File: src/rtl/countdown_timer.sv
// Two-digit BCD countdown timer. A prescaler turns TICKS_PER_SEC clock cycles into one
// countdown second. All outputs are registered and driven from a single FSM block.
module countdown_timer #(
    parameter int unsigned TICKS_PER_SEC = 100000000
) (
    input  logic       clk,
    input  logic       reset,
    input  logic       start,
    input  logic       cancel,
    input  logic       pause,
    input  logic [7:0] load_bcd,
    output logic [8:0] seconds,
    output logic       busy,
    output logic       expired
);

    localparam int unsigned PW = $clog2(TICKS_PER_SEC);

    typedef enum logic [1:0] {
        IDLE = 2'd0,
        RUN  = 2'd1,
        DONE = 2'd2
    } state_t;

    state_t        state_q;
    logic [PW-1:0] presc_q;
    logic [3:0]    tens_q;
    logic [3:0]    ones_q;
    logic [8:0]    seconds_q;
    logic          busy_q;
    logic          expired_q;

    logic [3:0]    load_tens_d;
    logic [3:0]    load_ones_d;
    logic [3:0]    dec_tens_d;
    logic [3:0]    dec_ones_d;
    logic          load_zero_c;
    logic          tick_c;
    logic          last_c;

    // Clamp non-BCD nibbles to 9 and prepare the one-second BCD decrement.
    always_comb begin
        load_tens_d = (load_bcd[7:4] > 4'd9) ? 4'd9 : load_bcd[7:4];
        load_ones_d = (load_bcd[3:0] > 4'd9) ? 4'd9 : load_bcd[3:0];
        load_zero_c = (load_tens_d == 4'd0) && (load_ones_d == 4'd0);
        if (ones_q == 4'd0) begin
            dec_tens_d = tens_q - 4'd1;
            dec_ones_d = 4'd9;
        end else begin
            dec_tens_d = tens_q;
            dec_ones_d = ones_q - 4'd1;
        end
        tick_c = (presc_q == PW'(TICKS_PER_SEC - 1));
        last_c = (tens_q == 4'd0) && (ones_q == 4'd1);
    end

    always_ff @(posedge clk or negedge reset) begin
        if (!reset) begin
            state_q   <= IDLE;
            presc_q   <= '0;
            tens_q    <= 4'd0;
            ones_q    <= 4'd0;
            seconds_q <= 9'h000;
            busy_q    <= 1'b0;
            expired_q <= 1'b0;
        end else begin
            expired_q <= 1'b0;
            unique case (state_q)
                IDLE, DONE: begin
                    // cancel outranks start, including cancel issued in IDLE
                    if (cancel) begin
                        state_q   <= IDLE;
                        presc_q   <= '0;
                        tens_q    <= 4'd0;
                        ones_q    <= 4'd0;
                        seconds_q <= 9'h000;
                        busy_q    <= 1'b0;
                    end else if (start) begin
                        presc_q <= '0;
                        tens_q  <= load_tens_d;
                        ones_q  <= load_ones_d;
                        if (load_zero_c) begin
                            state_q   <= DONE;
                            seconds_q <= 9'h100;
                            busy_q    <= 1'b0;
                            expired_q <= 1'b1;
                        end else begin
                            state_q   <= RUN;
                            seconds_q <= {1'b1, load_tens_d, load_ones_d};
                            busy_q    <= 1'b1;
                        end
                    end
                end
                RUN: begin
                    if (cancel) begin
                        state_q   <= IDLE;
                        presc_q   <= '0;
                        tens_q    <= 4'd0;
                        ones_q    <= 4'd0;
                        seconds_q <= 9'h000;
                        busy_q    <= 1'b0;
                    end else if (!pause) begin
                        if (tick_c) begin
                            presc_q <= '0;
                            if (last_c) begin
                                state_q   <= DONE;
                                tens_q    <= 4'd0;
                                ones_q    <= 4'd0;
                                seconds_q <= 9'h100;
                                busy_q    <= 1'b0;
                                expired_q <= 1'b1;
                            end else begin
                                tens_q    <= dec_tens_d;
                                ones_q    <= dec_ones_d;
                                seconds_q <= {1'b1, dec_tens_d, dec_ones_d};
                            end
                        end else begin
                            presc_q <= presc_q + PW'(1);
                        end
                    end
                end
                default: begin
                    state_q   <= IDLE;
                    presc_q   <= '0;
                    seconds_q <= 9'h000;
                    busy_q    <= 1'b0;
                end
            endcase
        end
    end

    assign seconds = seconds_q;
    assign busy    = busy_q;
    assign expired = expired_q;

endmodule

File: config.mk
export PLATFORM = asap7
export DESIGN_NAME = countdown_timer
export DESIGN_NICKNAME = d
export VERILOG_FILES = /design/src/rtl/countdown_timer.sv
export SDC_FILE = /design/constraint.sdc
export NUM_CORES = 1
export LEC_CHECK = 0
export BUFFER_PORTS_ARGS = -buffer_cell BUFx3_ASAP7_75t_R
export CELL_PAD_IN_SITES_DETAIL_PLACEMENT = 1
export CELL_PAD_IN_SITES_GLOBAL_PLACEMENT = 1
export CORE_MARGIN = 1
export CORE_UTILIZATION = 40
export CORNER = WC
export CTS_CLUSTER_SIZE = 16
export DETAILED_ROUTE_END_ITERATION = 6
export PLACE_DENSITY = 0.68
export SLEW_MARGIN = 10
export SYNTH_ARGS = -nofsm -noshare
export SYNTH_HDL_FRONTEND = slang
export SYNTH_SLANG_ARGS = --single-unit
File: constraint.sdc
# times in ps, capacitances in fF
create_clock -name clk -period 653 [get_ports clk]
set_input_delay 130.6 -clock clk [delete_from_list [all_inputs] [get_ports clk]]
set_output_delay 130.6 -clock clk [all_outputs]
set_load 5 [all_outputs]
==> results of run 1 <==
cell usage in the layout, fill, tap and decap left out, drive strengths merged:
cell type,n
AND2,13
AND3,17
AND4,5
AND5,2
AO21,9
AO32,3
AOI21,8
AOI211,1
AOI22,6
BUF,34
DFFASRHQN,47
INV,26
NAND2,15
NOR2,12
NOR3,2
OA21,8
OA211,4
OAI21,16
OAI22,6
OR2,11
OR3,19
OR4,14
OR5,3
TIEHI,47
XNOR2,5
XOR2,3
metal layers:
layer	part of all wire	vias up
M1	-	1026
M5	0.025	0
M4	0.054	22
M6	0	0
M3	0.49	104
M7	0	-
M2	0.43	1568
final cells by class:
class	count	area, um2	share of cell area
Multi-Input combinational cell	182	18.90	0.4194
Sequential cell	47	17.82	0.3955
Timing Repair Buffer	26	2.245	0.04984
Tap cell	72	2.100	0.04660
Tie cell	47	2.056	0.04563
Inverter	26	1.152	0.02557
Clock buffer	8	0.7873	0.01748
power by group through the flow:
stage          Combinational, mW  Clock (mW)  Sequential [mW]
3_5_place_dp               0.115           0           0.0829
6_report                   0.114      0.0360           0.0815
5_1_grt                    0.120      0.0385           0.0828
3_3_place_gp               0.114           0           0.0829
2_1_floorplan             0.0979           0           0.0786
4_1_cts                    0.115      0.0368           0.0815
cell usage after synthesis, drive strengths merged:
master,count
OR3,19
OR5,3
OAI21,16
DFFASRHQN,47
AO21,9
OR2,11
BUF,16
INV,26
NOR2,12
XOR2,3
XNOR2,5
NAND2,15
AND3,17
TIEHI,1
OA211,4
AOI22,6
AND2,13
AOI211,1
AO32,3
OA21,8
AOI21,8
NOR3,2
AND5,2
OAI22,6
AND4,5
OR4,14
flip-flops by register name (all words and copies together) (netlist names):
| register | flops |
|---|---|
| seconds | 9 |
| expired | 1 |
| presc_q | 27 |
| ones_q | 4 |
| state_q | 2 |
| tens_q | 4 |
how the worst max path moves through the flow:
stage / from / endpoint / slack (ps) / cells past startpoint
final: presc_q[0] / seconds[2] / 93 / 7
after global routing: presc_q[0] / seconds[3] / 71 / 7
after CTS: presc_q[0] / seconds[1] / 96 / 7
after detailed placement: presc_q[0] / seconds[2] / 106 / 7
after global placement: presc_q[0] / seconds[3] / 119 / 7
after floorplan: presc_q[0] / presc_q[22] / 178 / 7
logic make-up after synthesis:
kind of cell / count (synthesis) / share of synthesized area
other: 1 / 0.001114
buffers and inverters: 42 / 0.06422
DFF: 47 / 0.4536
xor gates and xnor gates: 8 / 0.03267
and+or+nand+nor: 113 / 0.2665
AOI/OAI and AO/OA: 61 / 0.1819
per-stage QoR:
step | cells | util | power [mW]
finish | 408 | 0.4690 | 0.2312
global route | 408 | 0.4690 | 0.2416
CTS | 408 | 0.4690 | 0.2331
detailed placement | 400 | 0.4608 | 0.1976
global placement | 400 | 0.4608 | 0.1967
floorplan | 318 | - | 0.1765
==> run_results.csv, run 1 <==
group,metric,value,unit
worst_setup_path,cp.buffers_inverters,1,
worst_setup_path,ff2ff_setup_slack,93,ps
placement,gp_congestion,0.5100,
routing,first_pass_iters,3,
floorplan,die_x,11.91,um
clock_network,clockBufferDepth,2,
global_route,busiest_layer,"M2",
worst_setup_path,crit_chain,"OR4x1, NOR2x1, AND4x2, OAI21x1, BUFx3, AND2x2, AOI21x1",
sta,fmax,1785,MHz
pwr,irDropWorstVdd,0.001713,V
synthesis,synth_seq_cells,47,
pwr,p_comb_frac,0.492,
finish,drive_gt1_frac,0.2381,
floorplan,core,96.05,um2
worst_hold_path,hold_depth,2,
pwr,p_leak,423.3,nW
floorplan,io_pins,24,
routing,routed_wl,785,um
synthesis,synth-seq-area-share,0.4536,
pwr,p_int,0.1304,mW
global_route,m3_usage,0.1437,
sta,fin_tns_setup,0,ps
synthesis,yosys-top-cells-area,"DFFASRHQNx1 45%, OAI21x1 4.8%, OR3x1 4.2%, AND3x1 3.8%, OR4x1 3.6%",
routing,wl_per_cell,1.924,um
floorplan,dieArea,141.8,um2
routing,wl_m2,339,um
clock_network,postCtsSetupBuffers,0,
placement,dp_hpwl,578,um
placement,place_ws,106.0,ps
worst_setup_path,critPathCaptureType,"flip-flop",
pwr,p_sw_frac,0.4343,
sta,finalCriticalPeriod,560.2,ps
worst_hold_path,hold_start,"start",
clock_network,hold_buffers,0,
clock_network,clockRootBuffer,"BUFx2",
worst_hold_path,min_to,"expired",
routing,ant_nets,0,
routing,first_iter_violations,53,
clock_network,cts_tree,"done",
sta,grt_setup_unrepaired,"false",
finish,fin_area,45.05,um2
sta,worst_pin_slew,218.6,ps
worst_setup_path,crit_slowest_cell,"DFFASRHQNx1",
synthesis,netlist_area,39.28,um2
worst_setup_path,critical_path_peak_fanout,25,
global_route,track_usage,0.07108,
synthesis,syn-mean-instance-area,0.1444,um2
sta,period_share,0.8578,
global_route,grt_pass1_wl,1272,um
routing,route.detailed.drc,0,
worst_setup_path,timing.rr.start,"presc_q[0]",
clock_network,worstSkewPairLatency,84,ps
worst_setup_path,crit_type,"reg2reg",
worst_setup_path,crit_path_start_kind,"flip-flop",
placement,port_buffers,23,
sta,finalMaxSlewViolations,0,
worst_setup_path,slowest_delay,138,ps
pwr,pwr-share-clk,0.156,
worst_setup_path,r2r_cells,7,
global_route,grt_max_degree,48,
sta,relSlewSlack,0.3168,
routing,viasPerCell,6.667,
finish,num_antenna_cells,0,
global_route,gr-total-overflow,0,
floorplan,num_rows,36,
worst_hold_path,hold_path.class,"in2reg",
synthesis,synth_top_area_share,0.4536,
worst_setup_path,critical-path-top-delay-family,"simple AND/OR/NAND/NOR gates",
sta,setup_ws,92.83,ps
synthesis,synth_top_area_cell,"DFFASRHQNx1",
global_route,grt_pass1_vias,2577,
clock_network,htree_levels,2,
sta,finalSetupViolations,0,
pwr,p_sw,0.1004,mW
pwr,sequentialPowerShare,0.352,
clock_network,cts.sinks,47,
clock_network,numCtsBuffers,5,
synthesis,ys_warn_count,1,
routing,routed-wl-m3,382,um
status,outcome,"finished clean",
pwr,p_per_area,5132,mW/mm2
flow_run,drv_cap,0,
clock_network,clk_pin_slew,64,ps
placement,dpl_cell_area,44.26,um2
floorplan,start_util,0.4089,
finish,fillers,632,
finish,areaGrowthSynthToFinish,14.70,%
global_route,grt_use_m2,0.1690,
finish,fin_nets,348,
routing,m4WireLength,42,um
synthesis,ys_types,31,
sta,fin_hold_ws,65.83,ps
clock_network,cts_resized,0,
sta,fin_worst_skew,10.27,ps
worst_setup_path,worstPathRequired,706,ps
sta,hold_viol,0,
global_route,grtUsagem4,0.01909,
floorplan,die_y,11.91,um
worst_setup_path,reg2reg_to,"seconds[2]",
worst_setup_path,cp.arrival,613,ps
synthesis,netlist_instances,272,
routing,vias,2720,
Power figures use the tool's default switching activity.
==> run 2: changes to the inputs <==
--- a/config.mk
+++ b/config.mk
@@ -14,6 +14,7 @@
 export CTS_CLUSTER_SIZE = 16
 export DETAILED_ROUTE_END_ITERATION = 6
 export PLACE_DENSITY = 0.68
+export REMOVE_ABC_BUFFERS = 1
 export SLEW_MARGIN = 10
 export SYNTH_ARGS = -nofsm -noshare
 export SYNTH_HDL_FRONTEND = slang
==> run_results.csv, run 2 (synthesis gave the netlist of run 1 again) <==
group,metric,value,unit
worst_hold_path,min_to,"expired",
floorplan,die_y,11.91,um
floorplan,io_pins,24,
sta,hold_viol,0,
routing,route.detailed.drc,0,
floorplan,num_rows,36,
global_route,grt_pass1_wl,1276,um
clock_network,clockBufferDepth,2,
placement,dpl_cell_area,44.29,um2
clock_network,numCtsBuffers,5,
routing,ant_nets,0,
routing,first_pass_iters,2,
placement,port_buffers,23,
worst_setup_path,r2r_cells,7,
sta,period_share,0.8057,
sta,grt_setup_unrepaired,"false",
placement,gp_congestion,0.5212,
pwr,p_per_area,5110,mW/mm2
floorplan,core,96.05,um2
worst_setup_path,timing.rr.start,"presc_q[0]",
placement,dp_hpwl,570.2,um
sta,worst_pin_slew,224.8,ps
floorplan,die_x,11.91,um
worst_setup_path,critical_path_peak_fanout,31,
clock_network,clockRootBuffer,"BUFx2",
clock_network,htree_levels,2,
status,outcome,"finished clean",
worst_setup_path,crit_path_start_kind,"flip-flop",
worst_hold_path,hold_path.class,"in2reg",
worst_setup_path,cp.arrival,605,ps
routing,vias,2681,
routing,wl_per_cell,1.865,um
flow_run,drv_cap,0,
clock_network,cts.sinks,47,
worst_setup_path,worstPathRequired,731,ps
worst_setup_path,crit_chain,"OR4x1, NOR2x1, AND4x2, OAI21x1, BUFx5, NOR2x1, OAI22x1",
sta,finalSetupViolations,0,
finish,final_cell_mix,"47 x DFFASRHQNx1, 47 x TIEHIx1, 25 x INVx1, 23 x BUFx3, 19 x OR3x1",
floorplan,start_util,0.4089,
finish,largest_register_ffs,27,
clock_network,cts_resized,0,
sta,fin_worst_skew,8.535,ps
worst_setup_path,worst_path_most_repeated_cell,"NOR2x1",
sta,relSlewSlack,0.2976,
finish,fin_nets,348,
finish,areaGrowthSynthToFinish,14.77,%
finish,top_register,"presc_q",
routing,routed_wl,761,um
worst_setup_path,reg2reg_to,"ones_q[1]",
clock_network,clk_pin_slew,62,ps
sta,fmax,1901,MHz
global_route,grt_max_degree,48,
sta,finalMaxSlewViolations,0,
finish,num_antenna_cells,0,
routing,viasPerCell,6.571,
global_route,gr-total-overflow,0,
worst_hold_path,hold_depth,2,
finish,fin_area,45.08,um2
worst_hold_path,hold_start,"start",
worst_setup_path,crit_slowest_cell,"DFFASRHQNx1",
worst_setup_path,crit_type,"reg2reg",
floorplan,dieArea,141.8,um2
worst_setup_path,slowest_delay,135,ps
clock_network,cts_tree,"done",
pwr,p_leak,424.3,nW
finish,drive_gt1_frac,0.2381,
clock_network,postCtsSetupBuffers,0,
sta,fin_tns_setup,0,ps
worst_setup_path,ff2ff_setup_slack,127,ps
pwr,irDropWorstVdd,0.001313,V
global_route,track_usage,0.07034,
worst_setup_path,critPathCaptureType,"flip-flop",
clock_network,hold_buffers,0,
sta,finalCriticalPeriod,526.1,ps
routing,first_iter_violations,73,
global_route,grt_pass1_vias,2647,
clock_network,worstSkewPairLatency,83,ps
==> run 2: area by class of cell <==
cell class                 instances  area, um2
clock buffer                       8     0.7873
fill                             642      50.97
inverter                          26      1.152
multi-input combinational        182      18.90
sequential                        47      17.82
tap                               72      2.100
tie                               47      2.056
timing repair buffer              26      2.274
==> run 2: how the worst max path moves through the flow <==
stage,slack [ps],from,cells past startpoint,to
floorplan,13,presc_q[0],6,ones_q[1]
global placement,146,presc_q[0],7,ones_q[1]
detailed placement,140,presc_q[0],7,tens_q[3]
CTS,134,presc_q[0],7,ones_q[1]
global route,109,presc_q[0],7,ones_q[3]
finish,127,presc_q[0],7,ones_q[1]
==> run 2: layer usage <==
layer | share of wire | GRT usage | vias to the layer above | routed length, um
M7 | 0 | 0 | - | 0
M6 | 0 | 0 | 0 | 0
M5 | 0.025 | 0.01677 | 0 | 19
M4 | 0.046 | 0.01880 | 25 | 35
M3 | 0.53 | 0.1521 | 86 | 403
M2 | 0.40 | 0.1533 | 1544 | 303
M1 | - | - | 1026 | -
==> run 2: through the flow <==
step / hold slack [ps] / total power, mW / std cells / utilization / setup WS [ps]
after detailed placement: 84.30 / 0.1973 / 400 / 0.4611 / 140.0
after floorplan: 79.03 / 0.1713 / 302 / - / 13.06
after global placement: 82.42 / 0.1958 / 400 / 0.4611 / 146.0
final: 67.09 / 0.2304 / 408 / 0.4693 / 126.9
after CTS: 64.49 / 0.2329 / 408 / 0.4693 / 133.5
after global routing: 59.79 / 0.2409 / 408 / 0.4693 / 108.9
==> run 2: power by group <==
group | internal (mW) | switching, mW | leakage (nW)
combinational | 0.0499 | 0.0632 | 320
clock | 0.0154 | 0.0204 | 12.3
sequential | 0.0654 | 0.0156 | 91.9
==> run 2: worst max-delay path, delay by kind of cell, from the launching register on <==
kind                   cells  cell delay (ps)
buffers and inverters      1               63
AOI/OAI and AO/OA          2               52
and+or+nand+nor            4              263
DFF                        1              135
==> run 3: changes to the inputs <==
==> constraint.sdc (replaced) <==
# times in ps, capacitances in fF
create_clock -name clk -period 520 [get_ports clk]
set_input_delay 104 -clock clk [delete_from_list [all_inputs] [get_ports clk]]
set_output_delay 104 -clock clk [all_outputs]
set_load 5 [all_outputs]
==> run_results.csv, run 3 (synthesis gave the netlist of run 1 again) <==
group,metric,value,unit
status,outcome,"finished clean",
sta,fmax,2017,MHz
sta,hold_viol,0,
placement,place_ws,36.38,ps
finish,utilization,0.4750,
worst_setup_path,crit_type,"reg2reg",
finish,layout.cells.non_filler,414,
global_route,track_usage,0.07392,
sta,worst_pin_slew,226.8,ps
pwr,p_leak,435.7,nW
worst_hold_path,hold_path.class,"in2reg",
finish,fin_area,45.62,um2
worst_setup_path,critPathCaptureType,"flip-flop",
sta,fin_tns_setup,0,ps
worst_setup_path,crit_start,"presc_q[1]",
worst_setup_path,worstPathRequired,578,ps
placement,dpl_cell_area,44.83,um2
clock_network,numCtsBuffers,5,
sta,finalSetupViolations,0,
global_route,grt_pass1_wl,1321,um
routing,vias,2732,
worst_setup_path,endpoint,"presc_q[15]",
routing,viasPerCell,6.599,
finish,top_register,"presc_q",
global_route,gr-total-overflow,0,
worst_setup_path,cp.arrival,554,ps
routing,route.detailed.drc,0,
floorplan,io_pins,24,
clock_network,clockBufferDepth,2,
clock_network,worstSkewPairLatency,84,ps
sta,finalMaxSlewViolations,0,
worst_setup_path,reg2reg_to,"presc_q[15]",
sta,finalCriticalPeriod,495.9,ps
routing,routed_wl,796,um
clock_network,htree_levels,2,
sta,setup_ws,24.13,ps
routing,first_iter_violations,80,
floorplan,start_util,0.4089,
clock_network,hold_buffers,0,
clock_network,clk_pin_slew,64,ps
clock_network,cts_tree,"done",
clock_network,clockRootBuffer,"BUFx2",
finish,fin_nets,354,
finish,largest_register_ffs,27,
finish,multi_input_area,18.90,um2
sta,grt_setup_unrepaired,"false",
placement,gp_congestion,0.5234,
worst_setup_path,crit_path_start_kind,"flip-flop",
pwr,p_total,0.2944,mW
floorplan,core,96.05,um2
sta,fin_hold_ws,37.02,ps
finish,final_cell_mix,"47 x DFFASRHQNx1, 47 x TIEHIx1, 25 x INVx1, 23 x BUFx3, 19 x OR3x1",
worst_setup_path,timing.rr.start,"presc_q[1]",
worst_setup_path,ff2ff_setup_slack,24,ps
clock_network,postCtsSetupBuffers,0,
placement,dp_hpwl,597.5,um
finish,areaGrowthSynthToFinish,16.15,%
finish,register_area,17.82,um2
flow_run,drv_cap,0,
floorplan,num_rows,36,
pwr,p_per_area,6454,mW/mm2
sta,fin_worst_skew,8.727,ps
clock_network,cts.sinks,47,
pwr,irDropWorstVdd,0.001925,V
global_route,grt_max_degree,48,
placement,port_buffers,23,
worst_setup_path,critical_path_peak_fanout,8,
routing,ant_nets,0,
floorplan,die_y,11.91,um
finish,num_antenna_cells,0,
finish,drive_gt1_frac,0.2515,
floorplan,die_x,11.91,um
sta,relSlewSlack,0.2914,
routing,first_pass_iters,3,
finish,fillers,656,
routing,wl_per_cell,1.923,um
worst_setup_path,r2r_cells,5,
sta,period_share,0.9536,
placement,placed_cells,406,
floorplan,dieArea,141.8,um2
clock_network,cts_resized,0,
global_route,grt_pass1_vias,2704,
run 3: routing by layer:
layer / wire (um) / global-route usage / vias up
M1: - / - / 1038
M2: 299 / 0.1614 / 1567
M3: 432 / 0.1627 / 107
M4: 43 / 0.01764 / 20
M5: 20 / 0.01557 / 0
M6: 0 / 0 / 0
M7: 0 / 0 / -
run 3: how the worst min path moves through the flow:
stage / slack [ps] / endpoint / cells after the start / from
after floorplan: 76 / expired / 0 / reset
after CTS: 36 / expired / 2 / start
after global placement: 83 / seconds[8] / 1 / seconds[8]
after global routing: 33 / expired / 2 / start
after detailed placement: 83 / seconds[8] / 1 / seconds[8]
final: 37 / expired / 2 / start
run 3: power by group:
group,leakage (nW),switching [mW],internal (mW)
logic,332,0.0840,0.0653
clock network,12.3,0.0258,0.0193
registers,91.9,0.0174,0.0822
total,436,0.127,0.167
run 3: worst max-delay path, cell delays in order (launching register included):
cell,delay [ps]
DFFASRHQNx1,123
OR4x1,98
OR3x1,87
OR4x1,78
XOR2x2,56
AND2x2,28
run 3: final cells by class:
| type | instances | share of cell area |
|---|---|---|
| tie | 47 | 0.04506 |
| inverter | 26 | 0.02525 |
| sequential | 47 | 0.3905 |
| timing repair buffer | 32 | 0.06168 |
| clock buffer | 8 | 0.01726 |
| multi-input combinational | 182 | 0.4142 |
| tap | 72 | 0.04602 |
